$ cat src/rtl/dcache_frontend_if.sv
// rtl/dcache_frontend_if.sv - load port and memory read port bundle for dcache_frontend
interface dcache_frontend_if;
  logic        req_valid;
  logic [15:0] req_addr;
  logic        req_ready;
  logic        resp_valid;
  logic [15:0] resp_addr;
  logic [15:0] resp_data;
  logic        flush;
  logic        mem_re;
  logic [15:0] mem_raddr;
  logic        mem_ready;
  logic [15:0] mem_raddr_in;
  logic [15:0] mem_rdata;

  modport master (
    output req_valid, req_addr, flush, mem_ready, mem_raddr_in, mem_rdata,
    input  req_ready, resp_valid, resp_addr, resp_data, mem_re, mem_raddr
  );

  modport slave (
    input  req_valid, req_addr, flush, mem_ready, mem_raddr_in, mem_rdata,
    output req_ready, resp_valid, resp_addr, resp_data, mem_re, mem_raddr
  );
endinterface

$ cat src/rtl/dcache_frontend.sv
// rtl/dcache_frontend.sv - blocking direct-mapped one-word-line data cache
// Optional hit/miss counters enabled by DCACHE_STATS_EN.
module dcache_frontend #(
  parameter int INDEX_BITS = 4,
  parameter int CNT_WIDTH  = 16
) (
  input  logic                 clk,
  input  logic                 reset,
`ifdef DCACHE_STATS_EN
  output logic [CNT_WIDTH-1:0] hit_count,
  output logic [CNT_WIDTH-1:0] miss_count,
`endif
  dcache_frontend_if.slave     bus
);

  localparam int LINES = 1 << INDEX_BITS;
  localparam int TAG_W = 16 - INDEX_BITS;

  typedef enum logic [1:0] {S_IDLE, S_ISSUE, S_WAIT} state_t;

  state_t             state_q, state_d;
  logic [15:0]        miss_addr_q, miss_addr_d;
  logic               resp_valid_q, resp_valid_d;
  logic [15:0]        resp_addr_q, resp_addr_d;
  logic [15:0]        resp_data_q, resp_data_d;
  logic               mem_re_q, mem_re_d;
  logic [15:0]        mem_raddr_q, mem_raddr_d;
  logic [LINES-1:0]   valid_q, valid_d;
  logic [TAG_W-1:0]   tag_q  [LINES];
  logic [TAG_W-1:0]   tag_d  [LINES];
  logic [15:0]        data_q [LINES];
  logic [15:0]        data_d [LINES];
  logic               hit_inc, miss_inc;

  logic [INDEX_BITS-1:0] req_idx, miss_idx;
  logic                  lookup_hit, fill_match;

  assign req_idx    = bus.req_addr[INDEX_BITS-1:0];
  assign miss_idx   = miss_addr_q[INDEX_BITS-1:0];
  assign lookup_hit = valid_q[req_idx] && (tag_q[req_idx] == bus.req_addr[15:INDEX_BITS]);
  assign fill_match = bus.mem_ready && (bus.mem_raddr_in == miss_addr_q);

  always_comb begin
    state_d      = state_q;
    miss_addr_d  = miss_addr_q;
    resp_valid_d = 1'b0;
    resp_addr_d  = resp_addr_q;
    resp_data_d  = resp_data_q;
    mem_re_d     = 1'b0;
    mem_raddr_d  = mem_raddr_q;
    valid_d      = valid_q;
    tag_d        = tag_q;
    data_d       = data_q;
    hit_inc      = 1'b0;
    miss_inc     = 1'b0;

    // Flush clears first so a fill landing in the same cycle still marks its line valid.
    if (bus.flush) valid_d = '0;

    case (state_q)
      S_IDLE: begin
        if (bus.req_valid) begin
          if (lookup_hit && !bus.flush) begin
            resp_valid_d = 1'b1;
            resp_addr_d  = bus.req_addr;
            resp_data_d  = data_q[req_idx];
            hit_inc      = 1'b1;
          end else begin
            miss_addr_d = bus.req_addr;
            mem_re_d    = 1'b1;
            mem_raddr_d = bus.req_addr;
            state_d     = S_ISSUE;
            miss_inc    = 1'b1;
          end
        end
      end
      S_ISSUE: state_d = S_WAIT;
      S_WAIT: begin
        if (fill_match) begin
          valid_d[miss_idx] = 1'b1;
          tag_d[miss_idx]   = miss_addr_q[15:INDEX_BITS];
          data_d[miss_idx]  = bus.mem_rdata;
          resp_valid_d      = 1'b1;
          resp_addr_d       = miss_addr_q;
          resp_data_d       = bus.mem_rdata;
          state_d           = S_IDLE;
        end
      end
      default: state_d = S_IDLE;
    endcase
  end

  always_ff @(posedge clk) begin
    if (reset) begin
      state_q      <= S_IDLE;
      miss_addr_q  <= '0;
      resp_valid_q <= 1'b0;
      resp_addr_q  <= '0;
      resp_data_q  <= '0;
      mem_re_q     <= 1'b0;
      mem_raddr_q  <= '0;
      valid_q      <= '0;
    end else begin
      state_q      <= state_d;
      miss_addr_q  <= miss_addr_d;
      resp_valid_q <= resp_valid_d;
      resp_addr_q  <= resp_addr_d;
      resp_data_q  <= resp_data_d;
      mem_re_q     <= mem_re_d;
      mem_raddr_q  <= mem_raddr_d;
      valid_q      <= valid_d;
    end
  end

  // Line storage needs no reset: valid bits gate every use.
  always_ff @(posedge clk) begin
    tag_q  <= tag_d;
    data_q <= data_d;
  end

  assign bus.req_ready  = (state_q == S_IDLE);
  assign bus.resp_valid = resp_valid_q;
  assign bus.resp_addr  = resp_addr_q;
  assign bus.resp_data  = resp_data_q;
  assign bus.mem_re     = mem_re_q;
  assign bus.mem_raddr  = mem_raddr_q;

`ifdef DCACHE_STATS_EN
  logic [CNT_WIDTH-1:0] hit_count_q, hit_count_d;
  logic [CNT_WIDTH-1:0] miss_count_q, miss_count_d;

  always_comb begin
    hit_count_d  = hit_count_q;
    miss_count_d = miss_count_q;
    if (hit_inc && !(&hit_count_q))   hit_count_d  = hit_count_q + 1'b1;
    if (miss_inc && !(&miss_count_q)) miss_count_d = miss_count_q + 1'b1;
  end

  always_ff @(posedge clk) begin
    if (reset) begin
      hit_count_q  <= '0;
      miss_count_q <= '0;
    end else begin
      hit_count_q  <= hit_count_d;
      miss_count_q <= miss_count_d;
    end
  end

  assign hit_count  = hit_count_q;
  assign miss_count = miss_count_q;
`else
  logic unused_stats;
  assign unused_stats = hit_inc ^ miss_inc ^ CNT_WIDTH[0];
`endif

endmodule

$ cat src/flat_wrapper.sv
// flat-port wrapper written by rule: the top's interface ports become plain ports
module dcache_frontend_flat 
#(
  parameter int INDEX_BITS = 4,
  parameter int CNT_WIDTH  = 16
)
  (clk, reset, bus_req_valid, bus_req_addr, bus_flush, bus_mem_ready, bus_mem_raddr_in, bus_mem_rdata, bus_req_ready, bus_resp_valid, bus_resp_addr, bus_resp_data, bus_mem_re, bus_mem_raddr);
  dcache_frontend_if bus_i ();
  input  logic clk;
  input  logic reset;
  input wire logic [$bits(bus_i.req_valid)-1:0] bus_req_valid;
  input wire logic [$bits(bus_i.req_addr)-1:0] bus_req_addr;
  input wire logic [$bits(bus_i.flush)-1:0] bus_flush;
  input wire logic [$bits(bus_i.mem_ready)-1:0] bus_mem_ready;
  input wire logic [$bits(bus_i.mem_raddr_in)-1:0] bus_mem_raddr_in;
  input wire logic [$bits(bus_i.mem_rdata)-1:0] bus_mem_rdata;
  output wire logic [$bits(bus_i.req_ready)-1:0] bus_req_ready;
  output wire logic [$bits(bus_i.resp_valid)-1:0] bus_resp_valid;
  output wire logic [$bits(bus_i.resp_addr)-1:0] bus_resp_addr;
  output wire logic [$bits(bus_i.resp_data)-1:0] bus_resp_data;
  output wire logic [$bits(bus_i.mem_re)-1:0] bus_mem_re;
  output wire logic [$bits(bus_i.mem_raddr)-1:0] bus_mem_raddr;
  assign bus_i.req_valid = bus_req_valid;
  assign bus_i.req_addr = bus_req_addr;
  assign bus_i.flush = bus_flush;
  assign bus_i.mem_ready = bus_mem_ready;
  assign bus_i.mem_raddr_in = bus_mem_raddr_in;
  assign bus_i.mem_rdata = bus_mem_rdata;
  assign bus_req_ready = bus_i.req_ready;
  assign bus_resp_valid = bus_i.resp_valid;
  assign bus_resp_addr = bus_i.resp_addr;
  assign bus_resp_data = bus_i.resp_data;
  assign bus_mem_re = bus_i.mem_re;
  assign bus_mem_raddr = bus_i.mem_raddr;
  dcache_frontend #(.INDEX_BITS(INDEX_BITS), .CNT_WIDTH(CNT_WIDTH)) u_core (.clk(clk), .reset(reset), .bus(bus_i));
endmodule
$ cat config.mk
export PLATFORM = asap7
export DESIGN_NAME = dcache_frontend_flat
export DESIGN_NICKNAME = d
export VERILOG_FILES = /design/src/rtl/dcache_frontend_if.sv /design/src/rtl/dcache_frontend.sv /design/src/flat_wrapper.sv
export SDC_FILE = /design/constraint.sdc
export NUM_CORES = 1
export LEC_CHECK = 0
export BUFFER_PORTS_ARGS = -buffer_cell BUFx4_ASAP7_75t_R
export CORE_UTILIZATION = 54
export CORNER = BC
export CTS_BUF_LIST = BUFx8_ASAP7_75t_R
export DETAILED_ROUTE_END_ITERATION = 6
export HOLD_SLACK_MARGIN = 6.0
export PLACE_DENSITY = 0.71
export SLEW_MARGIN = 20
export SYNTH_ARGS = -nofsm -noshare
export SYNTH_HDL_FRONTEND = slang
export SYNTH_SLANG_ARGS = --single-unit
$ cat constraint.sdc
# times in ps, capacitances in fF
create_clock -name clk -period 765 [get_ports clk]
set_input_delay 38.25 -clock clk [delete_from_list [all_inputs] [get_ports clk]]
set_output_delay 38.25 -clock clk [all_outputs]
set_load 2 [all_outputs]
==> results of run 1 <==
power breakdown:
group          internal, mW  switching [mW]
Combinational        0.0854           0.123
Sequential             1.02         0.00463
Clock                 0.426           0.367
Total                  1.53           0.494
sequential cells by signal, indices dropped and copies added (netlist names):
register,flops
u_core.state_q,2
u_core.data_q,256
u_core.bus.mem_re,1
u_core.miss_addr_q,16
u_core.valid_q,16
u_core.bus.resp_addr,16
u_core.bus.resp_valid,1
u_core.bus.resp_data,16
u_core.tag_q,192
layer usage:
| layer | routed length (microns) | part of all wire (%) |
|---|---|---|
| M3 | 4150 | 46 |
| M7 | 0 | 0 |
| M4 | 1200 | 13 |
| M5 | 169 | 1.9 |
| M6 | 0 | 0 |
| M2 | 3470 | 39 |
stage by stage:
stage          power, mW  instance area [sq um]  worst slack, ps
2_1_floorplan       1.22                    367              444
3_3_place_gp        1.26                    366              236
3_5_place_dp        1.26                    366              230
4_1_cts             2.03                    381              246
5_1_grt             2.07                    384              214
6_report            2.03                    384              228
worst min-delay path, delay by kind of cell:
family	cells	cell delay, ps
AOI/OAI and AO/OA	1	19
buffers and inverters	2	34
kinds of logic (layout without fill, tap and decap cells):
family          Yosys count  in the layout  synth area share [%]
flops                   516            516                  41.0
buf+inv                 530            504                  8.69
compound gates         1088           1088                  31.3
simple gates            766            766                  18.5
xor+xnor                 13             13                 0.568
worst max path at each step:
stage	slack, ps	start	cells past startpoint	to
global placement	236	bus_req_addr[0]	11	u_core.bus.resp_addr[5]
detailed placement	230	bus_req_addr[0]	11	u_core.bus.resp_addr[6]
finish	228	u_core.state_q[0]	8	u_core.tag_q[94]
CTS	246	u_core.state_q[0]	8	u_core.tag_q[90]
floorplan	444	u_core.miss_addr_q[0]	12	u_core.tag_q[94]
global route	214	u_core.state_q[0]	8	u_core.tag_q[92]
final cells by class:
cell class                 count  area (sq um)  share of cell area (%)
clock buffer                  71          12.4                    3.23
inverter                     256          11.2                    2.92
tap                          241          7.03                    1.83
sequential                   516           150                    39.2
timing repair buffer         150          16.5                    4.29
clock inverter                27          1.34                   0.349
multi-input combinational   1867           185                    48.2
cells in the final DEF (no fill, tap or decap), drive strengths merged, types with 16 or more instances in the layout:
cell / instances
DFFHQN: 516
NAND2: 478
OA21: 467
INV: 283
AO21: 282
OA211: 269
BUF: 221
OR3: 107
AND2: 55
NOR2: 47
AND3: 43
AO211: 16
what timing repair did:
item                                    4_1_cts  5_1_grt
hold buffers                                 17        0
endpoints found under the setup margin        0        0
setup buffers                                 0        0
hold endpoints to repair                    272        0
==> flow_summary.json, run 1 <==
{
  "clock_latency_at_the_later_pin_of_the_worst_skew_pair_ps": 70,
  "asyncSetResetFlopFracSynth_pct": 0,
  "synth_common_cells": "516 x DFFHQNx1_ASAP7_75t_R, 475 x NAND2x1_ASAP7_75t_R, 467 x OA21x2_ASAP7_75t_R, 282 x AO21x1_ASAP7_75t_R, 269 x OA211x2_ASAP7_75t_R",
  "leakage_nw": 280,
  "maxSlewViolCount": 0,
  "synth.largest_area_cell": "DFFHQNx1_ASAP7_75t_R",
  "timing.slew.headroom_pct": 21.8,
  "gp_routability_congestion": 0.577,
  "clk_transition_reported_paths_ps": 13,
  "final_net_count": 2901,
  "cp_max_fo": 36,
  "routed-via-count": 26400,
  "finish.utilization_pct": 56.9,
  "rsz0062_at_grt": "false",
  "whs_path_depth": 3,
  "regToRegStartpoint": "u_core.state_q[0]",
  "fp.dieArea_sq_um": 789,
  "floorplan.die.width_microns": 28.1,
  "setup_violations": 0,
  "r2r_slack_ps": 228,
  "worstSetupPathType": "reg -> reg",
  "cts_buffer_depth": 3,
  "cts_made_buffers": 57,
  "ir_drop_mv": 2.03,
  "detailedRoute.firstIterationViolations": 765,
  "place.port_buffers": 103,
  "vias_per_cell": 8.45,
  "sort_of_element_at_the_start_of_the_critical_path": "flop",
  "synthesis.area_per_instance_sq_um": 0.126,
  "run_status": "complete, no violations",
  "final.min_clock_period_ps": 537,
  "top_usage_layer": "M2",
  "tightest_slew_ps": 250,
  "cts_root_buffer": "BUFx8_ASAP7_75t_R",
  "synthesis.area_sq_um": 367,
  "post-route-drc-count": 0,
  "synth_top_area_share_pct": 41.0,
  "drt_first_pass_iters": 4,
  "worst_ep_arrival_time_ps": 596,
  "ys_ff_latch": 516,
  "place_inst": 3004,
  "power_density_over_the_cells_mw_per_mm2": 5280,
  "final.setup.tns_ps": 0,
  "globalRoute.totalOverflow": 0,
  "yosysWarnings": 1,
  "worst-endpoint-required_ps": 825,
  "worst_path_most_repeated_cell": "NAND2x1_ASAP7_75t_R",
  "grt_max_degree": 143,
  "net_count_after_synthesis": 2966,
  "fmax_mhz": 1860,
  "vias_in_the_first_global_route": 23000,
  "insertedDiodeCount": 0,
  "worst_hold_startpoint": "bus_mem_rdata[4]",
  "r2r_end": "u_core.tag_q[94]",
  "synth_most_common_cell": "DFFHQNx1_ASAP7_75t_R",
  "min_to": "u_core.data_q[20]",
  "m2_track_demand_over_resource_in_global_routing_pct": 33.7,
  "crit_path_end_kind": "flop",
  "numClockSinks": 516,
  "grt_first_pass_wirelength_microns": 13300,
  "post_route_cells_drive_above_1_share_pct": 37.3,
  "detail_route.wirelength_microns": 8990,
  "wl_per_cell_microns": 2.87,
  "worst_path_dominant_cell_family": "simple AND/OR/NAND/NOR gates",
  "finalClockSkew_ps": 5.62,
  "synth_top_flop_cell": "DFFHQNx1_ASAP7_75t_R",
  "detailedPlacementHpwl_microns": 4900,
  "worst_hold_slack_ps": 10.7,
  "placement_rows": 96,
  "core_area_sq_um": 675,
  "yosys.cell_types.count": 37,
  "clock_tree.htree_level_count": 2,
  "chipHeight_microns": 28.1,
  "post_layout_cell_count": 3128,
  "worst_path_max_delay_cell": "OR4x1_ASAP7_75t_R",
  "max_cap_viol_count": 0,
  "ios": 104,
  "r2r.worst_path.cells": 8,
  "worst_path_largest_cell_delay_ps": 102,
  "hold_class": "in -> reg",
  "ys_top_cells_by_area": "DFFHQNx1_ASAP7_75t_R 41%, OA21x2_ASAP7_75t_R 13%, NAND2x1_ASAP7_75t_R 11%, OA211x2_ASAP7_75t_R 8.5%, AO21x1_ASAP7_75t_R 6.7%",
  "finalCritPeriodShare_pct": 70.1,
  "gr_m4_demand_resource_pct": 3.51,
  "fillerInstances": 3415,
  "sequential_cell_area_fraction_in_the_yosys_report_pct": 41.0,
  "grt_m3_usage_pct": 25.7,
  "resized_cells_post_cts": 0,
  "crit_buf_inv": 2,
  "cts_tree": "built",
  "syn_inst": 2913,
  "synthToLayoutAreaGrowth_pct": 4.56,
  "cp_cell_sequence": "NAND2x1, OR4x1, INVx1, AND3x2, NAND2x1, BUFx3, NAND2x1, OA21x2",
  "groute.usage.overall_pct": 13.3,
  "floorplan.initialDensity_pct": 54.5,
  "final_hold_fails": 0,
  "antenna_violating_nets_post_route": 0
}
(Power assumes the default switching activity.)
==> run 2: changes to the inputs <==
--- a/config.mk
+++ b/config.mk
@@ -11,7 +11,7 @@
 export CTS_BUF_LIST = BUFx8_ASAP7_75t_R
 export DETAILED_ROUTE_END_ITERATION = 6
 export HOLD_SLACK_MARGIN = 6.0
-export PLACE_DENSITY = 0.71
+export PLACE_DENSITY = 0.74
 export SLEW_MARGIN = 20
 export SYNTH_ARGS = -nofsm -noshare
 export SYNTH_HDL_FRONTEND = slang
==> constraint.sdc (replaced) <==
# times in ps, capacitances in fF
create_clock -name clk -period 440 [get_ports clk]
set_input_delay 22 -clock clk [delete_from_list [all_inputs] [get_ports clk]]
set_output_delay 22 -clock clk [all_outputs]
set_load 2 [all_outputs]
==> run 2 against run 1 <==
  * Utilization grew 1.0 points
  * Final cell count grew 3.0%
  * Sequential share of layout area shrank 0.68 points
  * Wire length grew 1.8%
  * Register-to-register slack lost 180 ps
  * Non-clock buffer count grew 91
  * Clock skew shrank 1.1 ps
  * Global-route usage grew 0.22 points
  * Hold slack is essentially flat
  * Combinational power grew 82%
  * Sequential power grew 73%
==> flow_summary.json, run 2 (synthesis results as in run 1) <==
{
  "run_status": "complete, no violations",
  "fmax_mhz": 2560,
  "numClockSinks": 516,
  "power_density_over_the_cells_mw_per_mm2": 9090,
  "clock_tree.htree_level_count": 2,
  "cts_made_buffers": 57,
  "worst_hold_startpoint": "bus_req_addr[13]",
  "registers.top_by_ff_count": "u_core.data_q",
  "antenna_violating_nets_post_route": 0,
  "grt_max_degree": 145,
  "largest_register_ff_count": 256,
  "finalInstanceArea_sq_um": 391,
  "drt_first_pass_iters": 6,
  "final.min_clock_period_ps": 391,
  "placement_rows": 96,
  "dpl-instance-area_sq_um": 371,
  "cts_tree": "built",
  "groute.usage.overall_pct": 13.5,
  "insertedDiodeCount": 0,
  "hold_class": "in -> reg",
  "place.port_buffers": 103,
  "sort_of_element_at_the_start_of_the_critical_path": "flop",
  "worst_slack_ps": 48.8,
  "max_cap_viol_count": 0,
  "tightest_slew_ps": 163,
  "chipHeight_microns": 28.1,
  "fillerInstances": 3371,
  "final_net_count": 2992,
  "worst_ep_arrival_time_ps": 450,
  "detail_route.wirelength_microns": 9150,
  "cts_buffer_depth": 3,
  "worstSetupPathType": "reg -> reg",
  "dp_worst_setup_slack_ps": 36.6,
  "worst-endpoint-required_ps": 499,
  "timing.slew.headroom_pct": 49.0,
  "leakage_nw": 284,
  "floorplan.die.width_microns": 28.1,
  "ir_drop_mv": 4.01,
  "rsz0062_at_grt": "false",
  "layout_commonest_cell": "DFFHQNx1_ASAP7_75t_R",
  "routed-via-count": 27200,
  "cp_max_fo": 20,
  "fp.dieArea_sq_um": 789,
  "timing.critical_path.from": "u_core.miss_addr_q[0]",
  "cts_root_buffer": "BUFx8_ASAP7_75t_R",
  "clock_latency_at_the_later_pin_of_the_worst_skew_pair_ps": 69,
  "gp_routability_congestion": 0.576,
  "finalCritPeriodShare_pct": 88.9,
  "finalClockSkew_ps": 4.53,
  "final.setup.tns_ps": 0,
  "grt_first_pass_wirelength_microns": 13600,
  "post_route_cells_drive_above_1_share_pct": 39.3,
  "setup_violations": 0,
  "clk_transition_reported_paths_ps": 12,
  "detailedPlacementHpwl_microns": 5410,
  "synthToLayoutAreaGrowth_pct": 6.42,
  "vias_in_the_first_global_route": 23600,
  "post-route-drc-count": 0,
  "vias_per_cell": 8.44,
  "floorplan.initialDensity_pct": 54.5,
  "detailedRoute.firstIterationViolations": 722,
  "maxSlewViolCount": 0,
  "regToRegStartpoint": "u_core.miss_addr_q[0]",
  "wl_per_cell_microns": 2.84,
  "ios": 104,
  "final_cell_mix": "516 x DFFHQNx1_ASAP7_75t_R, 473 x NAND2x1_ASAP7_75t_R, 467 x OA21x2_ASAP7_75t_R",
  "crit_path_end_kind": "flop",
  "final_hold_fails": 0,
  "globalRoute.totalOverflow": 0,
  "largest_registers": "u_core.data_q: 256 flops, u_core.tag_q: 192 flops",
  "core_area_sq_um": 675
}
run 2: cell types whose count changed in the layout (fill, tap and decap cells not counted), sizes merged:
cell     previous run  this run
BUF               221       313
CKINVDC             0         1
run 2: final cells by class:
type | count | area [sq um] | area share [%]
inverter | 256 | 11.2 | 2.87
sequential | 516 | 150 | 38.5
clock inverter | 28 | 1.59 | 0.407
tap | 241 | 7.03 | 1.80
multi-input combinational | 1867 | 185 | 47.4
clock buffer | 72 | 12.6 | 3.22
timing repair buffer | 241 | 22.9 | 5.86
run 2: timing repair:
item                                    in CTS  in global routing
endpoints found under the setup margin       0                  0
gates resized for setup                      0                  0
hold buffers                                72                  0
setup buffers                                0                  0
endpoints found under the hold margin      303                  0
run 2: metrics by stage:
step	std cells	util, %	total power, mW	hold slack [ps]
2_1_floorplan	2913	-	2.12	27.6
3_3_place_gp	3047	55.0	2.19	43.8
3_5_place_dp	3047	55.0	2.20	43.9
4_1_cts	3219	57.9	3.54	6.21
5_1_grt	3221	57.9	3.62	7.04
6_report	3221	57.9	3.55	10.7
run 2: metal layers:
metal	global-route usage (%)	part of all wire (%)	up-vias	routed length, microns
M1	-	-	9928	-
M5	2.28	2.2	2	202
M6	0	0.076	0	7
M3	27.1	48	2022	4370
M2	33.5	37	15000	3350
M4	2.94	13	197	1220
M7	0	0	-	0
run 2: final timing paths:
check,to,slack (ps),cells after the start
min reg2reg,u_core.tag_q[8],44,2
min,u_core.miss_addr_q[13],11,4
max,u_core.data_q[100],49,10
max reg2reg,u_core.data_q[100],49,10
run 2: report_power, final:
part,total (mW),switching [mW],internal (mW)
clock network,1.39,0.641,0.751
registers,1.78,0.00691,1.77
logic,0.378,0.220,0.158
run 2: worst max-delay path, stage by stage (launching register included):
cell and delay (ps):
DFFHQNx1_ASAP7_75t_R 50, XNOR2x2_ASAP7_75t_R 30, OR4x1_ASAP7_75t_R 26, OR4x1_ASAP7_75t_R 31, OR4x1_ASAP7_75t_R 33, INVx1_ASAP7_75t_R 13, AND3x1_ASAP7_75t_R 55, NAND2x2_ASAP7_75t_R 50
BUFx3_ASAP7_75t_R 42, NAND2x1_ASAP7_75t_R 14, OA21x2_ASAP7_75t_R 17
